## config.mk

```make
export PLATFORM = asap7
export DESIGN_NAME = fc_ctrl
export DESIGN_NICKNAME = d
export VERILOG_FILES = /design/src/rtl/fc_ctrl.sv
export SDC_FILE = /design/constraint.sdc
export NUM_CORES = 1
export LEC_CHECK = 0
export BUFFER_PORTS_ARGS = -buffer_cell BUFx2_ASAP7_75t_R
export CAP_MARGIN = 10
export CORE_MARGIN = 2
export CORE_UTILIZATION = 30
export CORNER = TC
export CTS_CLUSTER_DIAMETER = 30
export DETAILED_ROUTE_END_ITERATION = 10
export MAX_ROUTING_LAYER = M5
export PLACE_DENSITY = 0.48
export RECOVER_POWER = 25
export SKIP_LAST_GASP = 1
export SLEW_MARGIN = 0
export SYNTH_ARGS = -nofsm -noshare
export SYNTH_HDL_FRONTEND = slang
export SYNTH_SLANG_ARGS = --single-unit
```

## constraint.sdc

```tcl
# times in ps, capacitances in fF
create_clock -name clk -period 1120 [get_ports clk]
set_input_delay 0 -clock clk [delete_from_list [all_inputs] [get_ports clk]]
set_output_delay 0 -clock clk [all_outputs]
set_load 2 [all_outputs]
```

## src/rtl/fc_ctrl.sv

```systemverilog
// Fully-connected layer engine: one signed MAC per cycle over NUM_IN inputs per neuron, quantised write-back.
// Build option: define FC_RELU_EN to clamp negative quantised results to zero.
module fc_ctrl #(
  parameter int DATA_W  = 8,
  parameter int ACC_W   = 24,
  parameter int NUM_IN  = 800,
  parameter int NUM_OUT = 500,
  parameter int SHIFT   = 7,
  parameter int ACT_AW  = 10,
  parameter int W_AW    = 19,
  parameter int OUT_AW  = 9
) (
  input  logic              clk,
  input  logic              srst,
  input  logic              fc_start,
  input  logic              mem_sel,
  output logic              act_bank,
  output logic [ACT_AW-1:0] act_addr,
  input  logic [DATA_W-1:0] act_rdata,
  output logic [W_AW-1:0]   w_addr,
  input  logic [DATA_W-1:0] w_rdata,
  output logic [OUT_AW-1:0] b_addr,
  input  logic [DATA_W-1:0] b_rdata,
  output logic              out_wen,
  output logic [OUT_AW-1:0] out_addr,
  output logic [DATA_W-1:0] out_wdata,
  output logic              busy,
  output logic              fc_done
);

  typedef enum logic [2:0] {S_IDLE, S_MAC, S_DRAIN, S_WRITE, S_DONE} state_t;

  localparam logic [ACT_AW-1:0]       IN_LAST  = ACT_AW'(NUM_IN - 1);
  localparam logic [OUT_AW-1:0]       OUT_LAST = OUT_AW'(NUM_OUT - 1);
  localparam logic signed [ACC_W-1:0] SAT_HI   = ACC_W'((2 ** (DATA_W - 1)) - 1);
  localparam logic signed [ACC_W-1:0] SAT_LO   = ~SAT_HI;

  state_t                   state_q;
  logic [ACT_AW-1:0]        in_idx_q;
  logic [OUT_AW-1:0]        out_idx_q;
  logic signed [ACC_W-1:0]  acc_q, acc_d;
  logic                     rd_vld_q, rd_first_q;
  logic                     act_bank_q, out_wen_q, busy_q, fc_done_q;
  logic [ACT_AW-1:0]        act_addr_q;
  logic [W_AW-1:0]          w_addr_q;
  logic [OUT_AW-1:0]        b_addr_q, out_addr_q;
  logic [DATA_W-1:0]        out_wdata_q;

  logic signed [2*DATA_W-1:0] prod;
  logic signed [ACC_W-1:0]    prod_ext, bias_ext;

  assign prod     = $signed(act_rdata) * $signed(w_rdata);
  assign prod_ext = {{(ACC_W-2*DATA_W){prod[2*DATA_W-1]}}, prod};
  assign bias_ext = {{(ACC_W-DATA_W){b_rdata[DATA_W-1]}}, b_rdata};

  // The first product of a neuron seeds the accumulator with its bias instead of the old sum.
  always_comb begin
    acc_d = acc_q;
    if (rd_vld_q) begin
      acc_d = (rd_first_q ? bias_ext : acc_q) + prod_ext;
    end
  end

  function automatic logic [DATA_W-1:0] quantise(input logic signed [ACC_W-1:0] a);
    logic signed [ACC_W-1:0] t;
    logic [DATA_W-1:0]       q;
    t = a >>> SHIFT;
    if (t > SAT_HI) begin
      q = {1'b0, {(DATA_W-1){1'b1}}};
    end else if (t < SAT_LO) begin
      q = {1'b1, {(DATA_W-1){1'b0}}};
    end else begin
      q = t[DATA_W-1:0];
    end
`ifdef FC_RELU_EN
    if (q[DATA_W-1]) begin
      q = '0;
    end
`endif
    return q;
  endfunction

  always_ff @(posedge clk) begin
    if (srst) begin
      state_q     <= S_IDLE;
      in_idx_q    <= '0;
      out_idx_q   <= '0;
      acc_q       <= '0;
      rd_vld_q    <= 1'b0;
      rd_first_q  <= 1'b0;
      act_bank_q  <= 1'b0;
      act_addr_q  <= '0;
      w_addr_q    <= '0;
      b_addr_q    <= '0;
      out_wen_q   <= 1'b0;
      out_addr_q  <= '0;
      out_wdata_q <= '0;
      busy_q      <= 1'b0;
      fc_done_q   <= 1'b0;
    end else begin
      acc_q      <= acc_d;
      rd_vld_q   <= 1'b0;
      rd_first_q <= 1'b0;
      out_wen_q  <= 1'b0;
      fc_done_q  <= 1'b0;
      case (state_q)
        S_IDLE: begin
          if (fc_start) begin
            state_q    <= S_MAC;
            busy_q     <= 1'b1;
            act_bank_q <= mem_sel;
            in_idx_q   <= '0;
            out_idx_q  <= '0;
            act_addr_q <= '0;
            w_addr_q   <= '0;
            b_addr_q   <= '0;
          end
        end
        S_MAC: begin
          rd_vld_q   <= 1'b1;
          rd_first_q <= (in_idx_q == '0);
          if (in_idx_q == IN_LAST) begin
            state_q <= S_DRAIN;
          end else begin
            in_idx_q   <= in_idx_q + ACT_AW'(1);
            act_addr_q <= in_idx_q + ACT_AW'(1);
            w_addr_q   <= w_addr_q + W_AW'(1);
          end
        end
        S_DRAIN: begin
          state_q     <= S_WRITE;
          out_wen_q   <= 1'b1;
          out_addr_q  <= out_idx_q;
          out_wdata_q <= quantise(acc_d);
        end
        S_WRITE: begin
          if (out_idx_q == OUT_LAST) begin
            state_q   <= S_DONE;
            fc_done_q <= 1'b1;
          end else begin
            // Weights are neuron-major, so the next neuron starts right after the last weight read.
            state_q    <= S_MAC;
            out_idx_q  <= out_idx_q + OUT_AW'(1);
            in_idx_q   <= '0;
            act_addr_q <= '0;
            w_addr_q   <= w_addr_q + W_AW'(1);
            b_addr_q   <= out_idx_q + OUT_AW'(1);
          end
        end
        S_DONE: begin
          state_q   <= S_IDLE;
          busy_q    <= 1'b0;
          in_idx_q  <= '0;
          out_idx_q <= '0;
        end
        default: begin
          state_q <= S_IDLE;
          busy_q  <= 1'b0;
        end
      endcase
    end
  end

  assign act_bank  = act_bank_q;
  assign act_addr  = act_addr_q;
  assign w_addr    = w_addr_q;
  assign b_addr    = b_addr_q;
  assign out_wen   = out_wen_q;
  assign out_addr  = out_addr_q;
  assign out_wdata = out_wdata_q;
  assign busy      = busy_q;
  assign fc_done   = fc_done_q;

endmodule

```

## asap7_excerpts/config.mk

```make
# Some lines of asap7/config.mk
# The design's config.mk overrides what is set with ?=.
export DONT_USE_CELLS          = *x1p*_ASAP7* *xp*_ASAP7*
export DONT_USE_CELLS          += SDF* ICG*
export MIN_ROUTING_LAYER       ?= M2
export MIN_CLK_ROUTING_LAYER   ?= M4
export MAX_ROUTING_LAYER       ?= M7
```

## asap7_excerpts/tech.lef

```lef
# Some lines of asap7/lef/asap7_tech_1x_201209.lef
LAYER M2
  TYPE ROUTING ;
  DIRECTION HORIZONTAL ;
  WIDTH 0.018 ;
  PITCH 0.045 0.036 ;
END M2
LAYER M3
  TYPE ROUTING ;
  DIRECTION VERTICAL ;
  PITCH 0.036 ;
  WIDTH 0.018 ;
END M3
LAYER M4
  TYPE ROUTING ;
  DIRECTION HORIZONTAL ;
  PITCH 0.048 ;
  WIDTH 0.024 ;
END M4
LAYER M5
  TYPE ROUTING ;
  DIRECTION VERTICAL ;
  PITCH 0.048 ;
  WIDTH 0.024 ;
END M5
LAYER M6
  TYPE ROUTING ;
  DIRECTION HORIZONTAL ;
  PITCH 0.064 ;
  WIDTH 0.032 ;
END M6
LAYER M7
  TYPE ROUTING ;
  DIRECTION VERTICAL ;
  PITCH 0.064 ;
  WIDTH 0.032 ;
  TYPE ROUTING ;
  DIRECTION VERTICAL ;
END M7
# Some lines of asap7/lef/asap7sc7p5t_28_R_1x_220121a.lef
SITE asap7sc7p5t
  CLASS CORE ;
  SIZE 0.054 BY 0.270 ;
END asap7sc7p5t
```

## asap7_excerpts/setRC.tcl

```tcl
# Some lines of asap7/setRC.tcl
# kohm/um and fF/um, for estimates until the routed wires are extracted.
set_layer_rc -layer M2 -resistance 4.62311E-02 -capacitance 1.84542E-01
set_layer_rc -layer M3 -resistance 3.63251E-02 -capacitance 1.53955E-01
set_layer_rc -layer M4 -resistance 2.03083E-02 -capacitance 1.89434E-01
set_layer_rc -layer M5 -resistance 1.93005E-02 -capacitance 1.71593E-01
set_layer_rc -layer M6 -resistance 1.18619E-02 -capacitance 1.76146E-01
set_layer_rc -layer M7 -resistance 1.25311E-02 -capacitance 1.47030E-01
set_wire_rc -signal -resistance 3.23151E-02 -capacitance 1.73323E-01
set_wire_rc -clock -resistance 5.13971E-02 -capacitance 1.44549E-01
```

## asap7_excerpts/cells.lib

```liberty
/* An excerpt, not the whole library; the values are those that the flow read. It holds, for a
   selection of cell families, the type with the most total area after synthesis of the first run.
   Some cells of the worst setup path after synthesis of the first run are included. Some of that
   path's arcs have their delay table, with only the index points near the path's slews and loads.
   Of an arc's conditions, only those that set its delay on the path are kept. Units and nominal
   conditions, the same in each file, are given once. Other cells, attributes and tables are
   omitted. */
/* asap7/lib/NLDM/asap7sc7p5t_AO_RVT_TT_nldm_211120.lib.gz */
library (asap7sc7p5t_AO_RVT_TT_nldm_211120) {
  delay_model : table_lookup;
  capacitive_load_unit (1,ff);
  leakage_power_unit : "1pW";
  time_unit : "1ps";
  voltage_unit : "1V";
  nom_temperature : 25;
  nom_voltage : 0.7;
  operating_conditions (PVT_0P7V_25C) {
    process : 1;
    temperature : 25;
    voltage : 0.7;
  }
  lu_table_template (delay_template_7x7_x1) {
    variable_1 : input_net_transition;
    variable_2 : total_output_net_capacitance;
  }
  cell (AO32x1_ASAP7_75t_R) {
    area : 0.11664;
    pin (Y) {
      direction : output;
      function : "(A1 * A2 * A3) + (B1 * B2)";
      timing () {
        related_pin : "A3";
        timing_sense : positive_unate;
        timing_type : combinational;
        when : "(A1 * A2 * B1 * !B2)";
        cell_fall (delay_template_7x7_x1) {
          index_1 ("10, 20");
          index_2 ("0.72, 1.44");
          values ( \
            "31.2542, 34.6926", \
            "33.9202, 37.3671" \
          );
        }
      }
    }
    pin (A1) {
      direction : input;
      capacitance : 0.502399;
    }
    pin (A2) {
      direction : input;
      capacitance : 0.416872;
    }
    pin (A3) {
      direction : input;
      capacitance : 0.465327;
    }
    pin (B1) {
      direction : input;
      capacitance : 0.443051;
    }
    pin (B2) {
      direction : input;
      capacitance : 0.401133;
    }
  }
}
/* asap7/lib/NLDM/asap7sc7p5t_INVBUF_RVT_TT_nldm_220122.lib.gz */
library (asap7sc7p5t_INVBUF_RVT_TT_nldm_211120) {
  lu_table_template (delay_template_7x7_x1) {
    variable_1 : input_net_transition;
    variable_2 : total_output_net_capacitance;
  }
  cell (BUFx2_ASAP7_75t_R) {
    area : 0.0729;
    pin (Y) {
      direction : output;
      function : "A";
      timing () {
        related_pin : "A";
        timing_sense : positive_unate;
        timing_type : combinational;
        cell_fall (delay_template_7x7_x1) {
          index_1 ("20, 40, 80, 160");
          index_2 ("2.88, 5.76, 11.52, 23.04");
          values ( \
            "26.8191, 32.0155, 41.7962, 60.6564", \
            "33.4216, 38.7057, 48.4234, 67.1997", \
            "42.5447, 48.1008, 57.9234, 76.8625", \
            "55.2048, 61.1634, 71.2342, 90.1515" \
          );
        }
      }
    }
    pin (A) {
      direction : input;
      capacitance : 0.534279;
    }
  }
}
/* asap7/lib/NLDM/asap7sc7p5t_OA_RVT_TT_nldm_211120.lib.gz */
library (asap7sc7p5t_OA_RVT_TT_nldm_211120) {
  lu_table_template (delay_template_7x7_x1) {
    variable_1 : input_net_transition;
    variable_2 : total_output_net_capacitance;
  }
  cell (OA211x2_ASAP7_75t_R) {
    area : 0.11664;
    pin (Y) {
      direction : output;
      function : "(A1 * B * C) + (A2 * B * C)";
      timing () {
        related_pin : "B";
        timing_sense : positive_unate;
        timing_type : combinational;
        when : "(A1 * A2 * C)";
        cell_fall (delay_template_7x7_x1) {
          index_1 ("5, 10, 20");
          index_2 ("1.44, 2.88, 5.76");
          values ( \
            "35.09, 39.0991, 45.5272", \
            "36.8354, 40.8781, 47.2683", \
            "40.1358, 44.159, 50.5925" \
          );
        }
      }
    }
    pin (A1) {
      direction : input;
      capacitance : 0.488092;
    }
    pin (A2) {
      direction : input;
      capacitance : 0.516908;
    }
    pin (B) {
      direction : input;
      capacitance : 0.393812;
    }
    pin (C) {
      direction : input;
      capacitance : 0.404454;
    }
  }
}
/* asap7/lib/NLDM/asap7sc7p5t_SEQ_RVT_TT_nldm_220123.lib */
library (asap7sc7p5t_SEQ_RVT_TT_nldm_220123) {
  cell (DFFHQNx1_ASAP7_75t_R) {
    area : 0.2916;
    leakage_power () {
      value : 229.737;
    }
    pin (QN) {
      direction : output;
      function : "IQN";
    }
    pin (CLK) {
      direction : input;
      capacitance : 0.474736;
    }
    pin (D) {
      direction : input;
      capacitance : 0.558822;
    }
    ff (IQN,IQNN) {
      clocked_on : "CLK";
      next_state : "!D";
    }
  }
}
/* asap7/lib/NLDM/asap7sc7p5t_SIMPLE_RVT_TT_nldm_211120.lib.gz */
library (asap7sc7p5t_SIMPLE_RVT_TT_nldm_211120) {
  lu_table_template (delay_template_7x7_x1) {
    variable_1 : input_net_transition;
    variable_2 : total_output_net_capacitance;
  }
  cell (AND2x2_ASAP7_75t_R) {
    area : 0.08748;
    leakage_power () {
      value : 149.786;
    }
    pin (Y) {
      direction : output;
      function : "(A * B)";
    }
    pin (A) {
      direction : input;
      capacitance : 0.483326;
    }
    pin (B) {
      direction : input;
      capacitance : 0.526322;
    }
  }
  cell (FAx1_ASAP7_75t_R) {
    area : 0.20412;
    leakage_power () {
      value : 212.189;
    }
    pin (CON) {
      direction : output;
      function : "(!A * !B) + (!A * !CI) + (!B * !CI)";
      timing () {
        related_pin : "B";
        timing_sense : negative_unate;
        timing_type : combinational;
        when : "(A * !CI)";
        cell_fall (delay_template_7x7_x1) {
          index_1 ("80, 160");
          index_2 ("2.88, 5.76, 11.52");
          values ( \
            "51.7009, 69.926, 102.826", \
            "67.971, 91.7426, 129.305" \
          );
        }
      }
    }
    pin (SN) {
      direction : output;
      function : "(A * B * !CI) + (A * !B * CI) + (!A * B * CI) + (!A * !B * !CI)";
    }
    pin (A) {
      direction : input;
      capacitance : 1.82696;
    }
    pin (B) {
      direction : input;
      capacitance : 1.99671;
    }
    pin (CI) {
      direction : input;
      capacitance : 1.49446;
    }
  }
  cell (OR3x1_ASAP7_75t_R) {
    area : 0.08748;
    pin (Y) {
      direction : output;
      function : "(A) + (B) + (C)";
      timing () {
        related_pin : "C";
        timing_sense : positive_unate;
        timing_type : combinational;
        cell_fall (delay_template_7x7_x1) {
          index_1 ("10, 20");
          index_2 ("0.72, 1.44");
          values ( \
            "29.074, 32.6708", \
            "31.1625, 34.7543" \
          );
        }
      }
    }
    pin (A) {
      direction : input;
      capacitance : 0.591509;
    }
    pin (B) {
      direction : input;
      capacitance : 0.553062;
    }
    pin (C) {
      direction : input;
      capacitance : 0.553348;
    }
  }
  cell (XNOR2x2_ASAP7_75t_R) {
    area : 0.16038;
    leakage_power () {
      value : 236.537;
    }
    pin (Y) {
      direction : output;
      function : "(A * B) + (!A * !B)";
    }
    pin (A) {
      direction : input;
      capacitance : 0.972655;
    }
    pin (B) {
      direction : input;
      capacitance : 0.940348;
    }
  }
}
```

## Cells and area after synthesis of the first run, for the excerpt's cell types

Cells by type:

| cell type | number | area (µm²) |
|---|---|---|
| DFFHQNx1 | 107 | 31.201 |
| FAx1 | 70 | 14.288 |
| XNOR2x2 | 59 | 9.462 |
| AND2x2 | 105 | 9.185 |
| OR3x1 | 54 | 4.724 |
| BUFx2 | 58 | 4.228 |
| OA211x2 | 30 | 3.499 |
| AO32x1 | 16 | 1.866 |
| types not in the excerpt (35) | 725 | 66.135 |
| total | 1224 | 144.590 |

## Worst setup path after synthesis of the first run, arc by arc

OpenSTA, ideal clock, no wires.

| launch | value |
|---|---|
| path type | register -> register |
| launch clock arrival | 0.0 ps |

Arc by arc:

| cell type | timing arc | edge in and out | input transition (ps) | fanout | load capacitance (fF) | cell delay (ps) |
|---|---|---|---|---|---|---|
| DFFHQNx1 | CLK->QN | rise->rise | 0.0 | 1 | 0.53 | 43.9 |
| BUFx2 | A->Y | rise->rise | 16.1 | 9 | 5.35 | 29.4 |
| INVx1 | A->Y | rise->fall | 27.2 | 9 | 6.23 | 31.9 |
| BUFx2 | A->Y | fall->fall | 45.3 | 10 | 7.17 | 42.3 |
| AO21x1 | A1->Y | fall->fall | 29.0 | 1 | 1.49 | 30.2 |
| FAx1 | CI->CON | fall->rise | 15.2 | 1 | 0.62 | 20.8 |
| INVx1 | A->Y | rise->fall | 33.5 | 1 | 1.83 | 18.1 |
| FAx1 | A->CON | fall->rise | 20.1 | 1 | 0.62 | 23.2 |
| FAx1 | CON->SN | rise->fall | 41.6 | 1 | 0.62 | 17.8 |
| INVx1 | A->Y | fall->rise | 32.6 | 1 | 1.49 | 18.9 |
| FAx1 | CI->SN | rise->fall | 21.8 | 1 | 0.62 | 39.6 |
| INVx1 | A->Y | fall->rise | 24.5 | 1 | 2.00 | 18.9 |
| [... 4 more ...] | - | - | - | - | - | - |
| FAx1 | B->CON | rise->fall | 83.8 | 4 | 3.06 | 53.6 |
| OR4x1 | D->Y | fall->fall | 63.0 | 1 | 0.39 | 43.9 |
| OA211x2 | B->Y | fall->fall | 12.6 | 3 | 3.27 | 42.6 |
| AO211x2 | A1->Y | fall->fall | 21.8 | 2 | 1.43 | 27.3 |
| AO221x1 | A2->Y | fall->fall | 10.7 | 1 | 0.39 | 29.2 |
| OA211x2 | B->Y | fall->fall | 10.0 | 3 | 1.62 | 37.3 |
| OR3x1 | C->Y | fall->fall | 16.2 | 1 | 0.57 | 29.6 |
| AO21x1 | B->Y | fall->fall | 11.7 | 1 | 0.57 | 21.8 |
| OR4x1 | D->Y | fall->fall | 9.0 | 1 | 0.57 | 36.6 |
| OR4x1 | D->Y | fall->fall | 13.0 | 1 | 0.57 | 37.4 |
| OA21x2 | B->Y | fall->fall | 12.9 | 7 | 2.94 | 22.9 |
| AO32x1 | A3->Y | fall->fall | 16.7 | 1 | 0.56 | 32.3 |

| at the end point | value |
|---|---|
| data arrival time | 909.4 ps |
| required time | 1113.7 ps |
| slack | 204.2 ps |

==> metrics.md, run 1 <==
| Metric | Value |
|---|---|
| Status | `finished clean` |
| DRC | `0` |
| Slowest cell on crit path | `FAx1` |
| IO Count | `87` |
| Critical Path Max Stage Delay | `141 ps` |
| CTS clk-pin slew, worst paths | `20 ps` |
| CP Cell Sequence | `INVx1 -> BUFx3 -> NAND2x1 -> OA21x2 -> XNOR2x2 -> FAx1 -> FAx1 -> INVx1 -> FAx1 -> NOR2x1 -> XNOR2x2 -> NAND2x1 -> OAI22x1 -> AO21x1 -> AO32x1 -> AND4x1 -> OR4x1 -> OA211x2 -> OR4x1 -> OA21x2 -> AO32x1` |
| Sw Share | `43.8%` |
| Routed len/inst | `2.18 um` |
| Total die area | `674 um^2` |
| Yosys warning count | `1` |
| Max-Cap Viols | `0` |
| Syn-to-layout area delta | `6.31%` |
| Peak VDD IR | `1.56 mV` |
| Final Cell Area | `154 um^2` |
| Via count | `9840` |
| Total global routing overflow | `0` |
| Fin crit period | `1016 ps` |
| Critical path capture point type | `register` |
| CTS tree | `built` |
| Placed Area | `151 um^2` |
| Post-route insts no fill | `1430` |
| Clock power frac | `9.1%` |
| Crit Path Class | `reg -> reg` |
| Hpwl dp | `2480 um` |
| Top_reg_cell synth | `DFFHQNx1` |
| Port bufs | `86` |
| Post-Place Worst Slack | `105 ps` |
| Flop pwr share | `15.5%` |
| Leak Pwr | `131 nW` |
| Flops & latches, synth | `107` |
| Power Density | `5350 nW/um^2` |
| Iteration count of the initial detailed-routing pass | `4` |
| Clock tree sinks | `107` |
| Number of antenna-violating nets in the routed design | `0` |
| Core region area | `472 um^2` |
| Largest net degree at the start of global routing | `62` |
| Cell variety after synth | `43` |
| CP most frequent cell | `FAx1` |
| Cell area after synthesis | `145 um^2` |
| Via-to-Cell Ratio | `6.88` |
| Worst-margin pin slew | `257 ps` |
| Fin util | `32.5%` |
| Slew Limit Fails | `0` |
| Bufs and invs on worst path | `3` |
| Top delay family on crit path | `adder cells` |
| CP required | `1172 ps` |
| RSZ-0062 raised after global routing | `no` |
| F_max | `984 MHz` |
| Routed WL | `3120 um` |
| Chip Height | `26.0 um` |
| Cell Int Power | `0.462 mW` |
| Post-synthesis sequential area ratio | `21.6%` |
| Die W | `26.0 um` |
| Hold Violations, Final | `0` |
| Max clock buf depth | `2` |
| Net Switching | `0.360 mW` |
| Total power | `0.822 mW` |
| Share of cells above drive strength 1 | `37.7%` |
| Vias in the first global route | `9228` |
| Starting Density | `30.6%` |
| Post-route setup slack | `104 ps` |
| Ratio of final minimum period to clock period | `90.8%` |
| Worst EP arrival | `1068 ps` |
| Critical Path Source Type | `register` |
| CTS Buf Count | `9` |
| Synth async-reset ratio | `0%` |
| Comb power frac | `75.4%` |
| Endpoints failing setup | `0` |
| Initial DRC count | `163` |
| Peak fanout along the critical path | `18` |
| Clock root buffer | `BUFx8` |
| Rows | `80` |
| DP Cell Count | `1414` |
| Clock Latency Late Sink | `57 ps` |
| Setup TNS Final | `0 ps` |
| H-Tree Depth | `3` |
| Placer Congestion | `0.605` |
| Hold crit path type | `in -> reg` |
| Worst Skew | `3.78 ps` |
| Mean Syn Cell Area | `0.118 um^2` |
| Hold_ws | `9.21 ps` |
| Worst slew margin | `19.8%` |
| First-pass GRT wire length | `4920 um` |
| Ant. Diodes | `0` |
| Final Net Count | `1365` |
| Mapped Cells | `1224` |
| Syn_nets | `1322` |
| Overall Global Routing Usage | `7.24%` |
==> placed cells by master, fill, tap and decap left out, types with 6 or more instances in the layout <==
master	Yosys	layout
AOI21x1	15	15
NOR2x1	73	73
OR2x2	32	32
AND2x2	105	105
OA21x2	74	74
NAND2x1	94	94
OR4x1	17	17
BUFx8	0	9
DFFHQNx1	107	107
INVx1	177	176
AOI211x1	10	10
AND4x1	21	21
XOR2x2	39	39
MAJx2	13	13
BUFx2	58	88
AO21x1	46	46
OR3x1	54	54
AO32x1	16	16
XNOR2x2	59	59
FAx1	70	70
OA211x2	30	30
AND3x1	43	43
BUFx3	2	6
OAI21x1	26	26
==> flip-flops by register name, indices dropped and copies added (netlist names) <==
name and count:
w_addr 19, acc_q 24, rd_first_q 1, out_wen 1, out_wdata 8, busy 1
act_bank 1, out_addr 9, out_idx_q 9, act_addr 10, fc_done 1, in_idx_q 10
state_q 3, b_addr 9, rd_vld_q 1
==> path summary, 6_finish.rpt <==
| path | from | endpoint | slack (ps) | depth (start not counted) |
|---|---|---|---|---|
| worst min register to register | act_addr[9] | act_addr[9] | 69 | 2 |
| worst min-delay path | mem_sel | act_bank | 9 | 4 |
| worst max register to register | rd_first_q | out_wdata[6] | 104 | 21 |
| worst max-delay path | rd_first_q | out_wdata[6] | 104 | 21 |
==> cell usage after synthesis (all sizes together) (16+ instances only) <==
cell type | count | area (um^2)
OR2 | 32 | 2.80
DFFHQN | 107 | 31.2
AO32 | 16 | 1.87
NOR2 | 74 | 6.53
BUF | 62 | 4.69
AND2 | 106 | 9.33
OAI21 | 26 | 3.03
INV | 177 | 7.74
FA | 70 | 14.3
AND4 | 21 | 2.14
XOR2 | 39 | 6.25
AO21 | 46 | 4.02
OA21 | 74 | 7.55
OA211 | 30 | 3.50
NAND2 | 94 | 8.22
OR4 | 17 | 1.74
AND3 | 44 | 3.86
OR3 | 56 | 4.93
XNOR2 | 61 | 9.81
==> cell families (layout without fill, tap and decap cells) <==
logic type | after synthesis | in the layout | synth area share (%)
DFF | 107 | 107 | 21.6
AOI/OAI and AO/OA | 242 | 242 | 19.4
adders and majority gates | 83 | 83 | 11.1
buffers and inverters | 239 | 285 | 8.60
and+or+nand+nor | 453 | 453 | 28.2
xor gates and xnor gates | 100 | 100 | 11.1
==> layout make-up <==
cell class / instances / area, um^2
inverter: 177 / 7.76
fill: 2252 / 319
sequential: 107 / 31.2
tap: 160 / 4.67
clock buffer: 13 / 2.13
clock inverter: 1 / 0.0729
multi-input combinational: 878 / 101
timing repair buffer: 94 / 6.94
==> worst reg2reg max path: cells and delay by family, from the launching register on <==
kind                     cells  stage delay, ps
adder cells (fa/ha/maj)      3             256
buffers and inverters        3             125
AND/OR/NAND/NOR              6             231
flip-flops                   1              80
AO/OA/AOI/OAI                7             233
XOR/XNOR                     2              87
==> metal layers <==
layer | GRT usage (%) | share of wire [%] | routed length [um]
M3 | 10.7 | 47 | 1450
M4 | 1.45 | 5.6 | 176
M7 | - | 0 | 0
M6 | - | 0 | 0
M2 | 13.8 | 46 | 1420
M5 | 1.12 | 2.1 | 67
==> power groups by stage <==
stage          Sequential (mW)  Clock, mW  Combinational [mW]
2_1_floorplan            0.130          0               0.570
3_3_place_gp             0.132          0               0.621
3_5_place_dp             0.132          0               0.618
4_1_cts                  0.128     0.0766               0.623
5_1_grt                  0.128     0.0799               0.650
6_report                 0.128     0.0748               0.620
==> what timing repair did <==
item                                    in CTS  in global routing
hold buffers                                 2                  0
endpoints found under the setup margin       0                  0
hold endpoints to repair                     2                  0
setup buffers                                0                  0
gates resized for setup                      0                  0
(Power assumes the default switching activity.)
==> run 2: changes to the inputs <==
- CORE_UTILIZATION: 30 -> 45
- PLACE_DENSITY: 0.48 -> 0.65
==> metrics.md, run 2 (synthesized netlist as in run 1, its figures left out) <==
| Metric | Value |
|---|---|
| Status | `finished clean` |
| Leak Pwr | `130 nW` |
| Via count | `10000` |
| Share of cells above drive strength 1 | `37.9%` |
| Most frequent cells in the layout | `INVx1 (176), DFFHQNx1 (107), AND2x2 (105)` |
| Setup TNS Final | `0 ps` |
| Hold Violations, Final | `0` |
| CTS tree | `built` |
| Post-CTS Setup Inserts | `0` |
| Number of antenna-violating nets in the routed design | `0` |
| Final Cell Area | `153 um^2` |
| Net Switching | `0.361 mW` |
| CP required | `1175 ps` |
| GRT Max-Usage Layer | `M2` |
| RSZ-0062 raised after global routing | `no` |
| Die W | `21.9 um` |
| Total global routing overflow | `0` |
| Placed Area | `150 um^2` |
| Endpoints failing setup | `0` |
| Syn-to-layout area delta | `5.55%` |
| Total die area | `481 um^2` |
| Critical Path Source Type | `register` |
| DRC | `0` |
| Core region area | `313 um^2` |
| Via-to-Cell Ratio | `7.14` |
| WHS Path Cells | `4` |
| Power Density | `5330 nW/um^2` |
| Max-Cap Viols | `0` |
| Initial DRC count | `268` |
| Hold crit path type | `in -> reg` |
| Worst Skew | `5.88 ps` |
| Max clock buf depth | `2` |
| Crit Path Class | `reg -> reg` |
| Worst slew margin | `20.1%` |
| Placer Congestion | `0.605` |
| CTS clk-pin slew, worst paths | `31 ps` |
| DP Cell Count | `1383` |
| Commonest non-fill, non-tap cell in the layout | `INVx1` |
| Routed len/inst | `2.05 um` |
| Number of flip-flops in the largest register | `24` |
| Reg2Reg Depth | `20` |
| Slew Limit Fails | `0` |
| Peak fanout along the critical path | `17` |
| M3 global-route usage | `13.5%` |
| Ant. Diodes | `0` |
| F_max | `1030 MHz` |
| Fin crit period | `969 ps` |
| M2 Usage GRT | `17.9%` |
| Worst-margin pin slew | `256 ps` |
| Chip Height | `21.9 um` |
| Ratio of final minimum period to clock period | `86.5%` |
| H-Tree Depth | `3` |
| CTS hold repair buffers | `5` |
| Post-route insts no fill | `1404` |
| Clock root buffer | `BUFx4` |
| Clock tree sinks | `107` |
| Sw Share | `44.4%` |
| Hold_ws | `4.03 ps` |
| Clock power frac | `8.0%` |
| Rows | `65` |
| Port bufs | `86` |
| Worst EP arrival | `1024 ps` |
| Comb power frac | `76.3%` |
| Critical path capture point type | `register` |
| CTS Buf Count | `9` |
| Peak VDD IR | `1.89 mV` |
| Iteration count of the initial detailed-routing pass | `4` |
| Vias in the first global route | `9141` |
| IO Count | `87` |
| Largest net degree at the start of global routing | `62` |
| Hpwl dp | `2300 um` |
| Final Net Count | `1367` |
| First-pass GRT wire length | `4570 um` |
| Overall Global Routing Usage | `9.30%` |
| Flop pwr share | `15.6%` |
| Reg with most FFs | `acc_q` |
| Cell Int Power | `0.452 mW` |
| Clock Latency Late Sink | `69 ps` |
| Routed WL | `2890 um` |
| Fill cell count | `1675` |
| M4 Track Usage GR | `1.99%` |
| # resized after CTS | `0` |
| Starting Density | `46.2%` |
==> run 2: worst paths after layout <==
check                                start            to  slack, ps
worst min-delay path              fc_start    state_q[1]          4
worst max register to register  rd_first_q  out_wdata[6]        151
worst min register to register  w_addr[18]    w_addr[18]         68
worst max-delay path            rd_first_q  out_wdata[6]        151
==> run 2: area by class of cell <==
cell class | count | area (um^2) | share of cell area (%)
clock buffer | 11 | 1.43 | 0.936
clock inverter | 5 | 0.408 | 0.268
inverter | 177 | 7.76 | 5.08
multi-input combinational | 878 | 101 | 66.2
sequential | 107 | 31.2 | 20.4
tap | 130 | 3.79 | 2.48
timing repair buffer | 96 | 7.07 | 4.63
==> run 2: worst max-delay path, stage by stage (launching register included) <==
cell and delay, ps:
DFFHQNx1 82, INVx1 55, NAND2x1 84, OA21x2 42
XNOR2x2 38, FAx1 62, FAx1 55, INVx1 23
FAx1 134, NOR2x1 36, XNOR2x2 48, NAND2x1 14
OAI22x1 16, AO21x1 29, AO32x1 40, AO32x1 36
XOR2x2 34, OA21x2 23, AND4x1 31, AO21x1 33
AO32x1 32
==> run 2: per-layer routing <==
metal | vias up | wire (um)
M6 | 0 | 0
M1 | 3936 | -
M7 | - | 0
M4 | 56 | 238
M5 | 0 | 69
M3 | 426 | 1320
M2 | 5608 | 1250
==> run 2: through the flow <==
| stage | total power [mW] | setup slack, ps | util, % |
|---|---|---|---|
| 2_1_floorplan | 0.700 | 204 | - |
| 3_3_place_gp | 0.749 | 169 | 48.1 |
| 3_5_place_dp | 0.748 | 151 | 48.1 |
| 4_1_cts | 0.814 | 148 | 48.8 |
| 5_1_grt | 0.846 | 111 | 48.8 |
| 6_report | 0.813 | 151 | 48.8 |
==> run 2: power by group through the flow <==
| stage | registers, mW | clock network [mW] | logic, mW |
|---|---|---|---|
| after detailed placement | 0.132 | 0 | 0.616 |
| after floorplan | 0.130 | 0 | 0.570 |
| final | 0.127 | 0.0653 | 0.620 |
| after CTS | 0.127 | 0.0667 | 0.620 |
| after global placement | 0.132 | 0 | 0.616 |
| after global routing | 0.127 | 0.0701 | 0.649 |
==> run 3: changes to the inputs <==
- CORE_UTILIZATION: 45 -> 62
- PLACE_DENSITY: 0.65 -> 0.84
==> metrics.md, run 3 (synthesized netlist as in run 1, its figures left out) <==
| Metric | Value |
|---|---|
| Status | `finished clean` |
| Iteration count of the initial detailed-routing pass | `4` |
| Peak VDD IR | `2.62 mV` |
| Hold crit path type | `in -> reg` |
| Clock root buffer | `BUFx4` |
| Most frequent cells in the layout | `INVx1 (176), DFFHQNx1 (107), AND2x2 (105)` |
| Power Density | `5400 nW/um^2` |
| Slowest cell on crit path | `FAx1` |
| Starting Density | `64.2%` |
| Endpoints failing setup | `0` |
| Hold Violations, Final | `0` |
| CP Cell Sequence | `INVx1 -> BUFx3 -> NAND2x1 -> OA21x2 -> XNOR2x2 -> FAx1 -> FAx1 -> INVx1 -> FAx1 -> NOR2x1 -> XNOR2x2 -> NAND2x1 -> OAI22x1 -> AO21x1 -> AO32x1 -> AO32x1 -> XOR2x2 -> OA21x2 -> AND4x1 -> AO21x1 -> AO32x1` |
| Placer Congestion | `0.657` |
| Final Net Count | `1367` |
| Via-to-Cell Ratio | `7.25` |
| Commonest non-fill, non-tap cell in the layout | `INVx1` |
| DRC | `0` |
| Max-Cap Viols | `0` |
| Vias in the first global route | `9440` |
| CTS clk-pin slew, worst paths | `34 ps` |
| Comb power frac | `74.9%` |
| Share of cells above drive strength 1 | `37.9%` |
| Largest net degree at the start of global routing | `62` |
| Max clock buf depth | `2` |
| Bufs and invs on worst path | `3` |
| F_max | `990 MHz` |
| Ratio of final minimum period to clock period | `90.2%` |
| Total global routing overflow | `0` |
| Cell Int Power | `0.464 mW` |
| Worst path depth | `21` |
| Clock power frac | `9.8%` |
| H-Tree Depth | `3` |
| Routed len/inst | `1.93 um` |
| Port bufs | `86` |
| Slew Limit Fails | `0` |
| Critical path capture point type | `register` |
| Worst-margin pin slew | `251 ps` |
| Routed WL | `2670 um` |
| Rows | `55` |
| RSZ-0062 raised after global routing | `no` |
| Total die area | `371 um^2` |
| CTS Buf Count | `9` |
| Reg2Reg Depth | `21` |
| Chip Height | `19.3 um` |
| CP required | `1173 ps` |
| Hpwl dp | `2150 um` |
| Worst EP arrival | `1064 ps` |
| Crit Path Class | `reg -> reg` |
| Flop pwr share | `15.4%` |
| Initial DRC count | `266` |
| Setup TNS Final | `0 ps` |
| Number of antenna-violating nets in the routed design | `0` |
| Critical Path Source Type | `register` |
| Via count | `10000` |
| Number of flip-flops in the largest register | `24` |
| WHS Path Cells | `3` |
| Syn-to-layout area delta | `5.74%` |
| First-pass GRT wire length | `4430 um` |
| Clock Latency Late Sink | `69 ps` |
| Fin crit period | `1010 ps` |
| Core region area | `225 um^2` |
| IO Count | `87` |
| Peak fanout along the critical path | `19` |
| Fin util | `67.8%` |
| Critical Path Max Stage Delay | `137 ps` |
| Net Switching | `0.362 mW` |
| Worst slew margin | `21.6%` |
| Reg with most FFs | `acc_q` |
| Die W | `19.3 um` |
| Fill cell count | `1205` |
| CTS tree | `built` |
| Ant. Diodes | `0` |
| Leak Pwr | `131 nW` |
| Top delay family on crit path | `compound AO/OA/AOI/OAI gates` |
| Clock tree sinks | `107` |
| Sw Share | `43.8%` |
| Worst Skew | `5.95 ps` |
| Overall Global Routing Usage | `11.4%` |
run 3: cell types whose count changed in the layout (fill, tap and decap cells not counted):
cell and change:
INVx6 +1, BUFx10 +1, CKINVDCx5p33 +1, INVx8 +1
BUFx2 -1, INVx3 -4, BUFx24 +1
run 3: worst min-delay path: cells and delay by family:
family	cells	cell delay, ps
AO/OA/AOI/OAI	1	19
buffers and inverters	2	66
run 3: what timing repair did:
action                    CTS  global route
resized for setup           0             0
hold buffers                5             0
hold endpoints to repair    4             0
setup buffers               0             0
run 3: final timing paths:
kind	from	slack [ps]	to
worst max-delay path	rd_first_q	110	out_wdata[6]
worst min-delay path	srst	1	act_addr[3]
worst max register to register	rd_first_q	110	out_wdata[6]
worst min register to register	act_addr[9]	68	act_addr[9]
run 3: routing by layer:
layer	wire length (um)	track usage (%)	vias to the layer above
M4	290	2.82	50
M1	-	-	3938
M2	1040	21.1	5485
M3	1280	17.3	565
M5	57	1.56	0
M6	0	-	0
M7	0	-	-
run 3: power groups by stage:
stage | registers [mW] | logic [mW] | clock network, mW
detailed placement | 0.132 | 0.612 | 0
global route | 0.127 | 0.646 | 0.0846
CTS | 0.127 | 0.617 | 0.0810
finish | 0.127 | 0.618 | 0.0806
global placement | 0.132 | 0.609 | 0
floorplan | 0.130 | 0.570 | 0
run 3: stage by stage:
stage / hold slack [ps] / setup slack, ps / power, mW / instances / area [um^2]
floorplan: 35.0 / 204 / 0.700 / 1224 / 145
global placement: 51.4 / 143 / 0.741 / 1363 / 150
detailed placement: 51.7 / 117 / 0.744 / 1363 / 150
CTS: 0.918 / 113 / 0.824 / 1384 / 153
global route: 1.14 / 65.9 / 0.858 / 1384 / 153
finish: 1.02 / 110 / 0.826 / 1384 / 153
run 3: area by class of cell:
class / count / area, um^2 / share of cell area [%]
multi-input cells: 878 / 101 / 66.0
flip-flops and latches: 107 / 31.2 / 20.4
inverters: 177 / 7.76 / 5.07
repair buffers: 96 / 7.07 / 4.63
well taps: 110 / 3.21 / 2.10
clock buffers: 12 / 2.00 / 1.31
clock inverters: 4 / 0.700 / 0.458
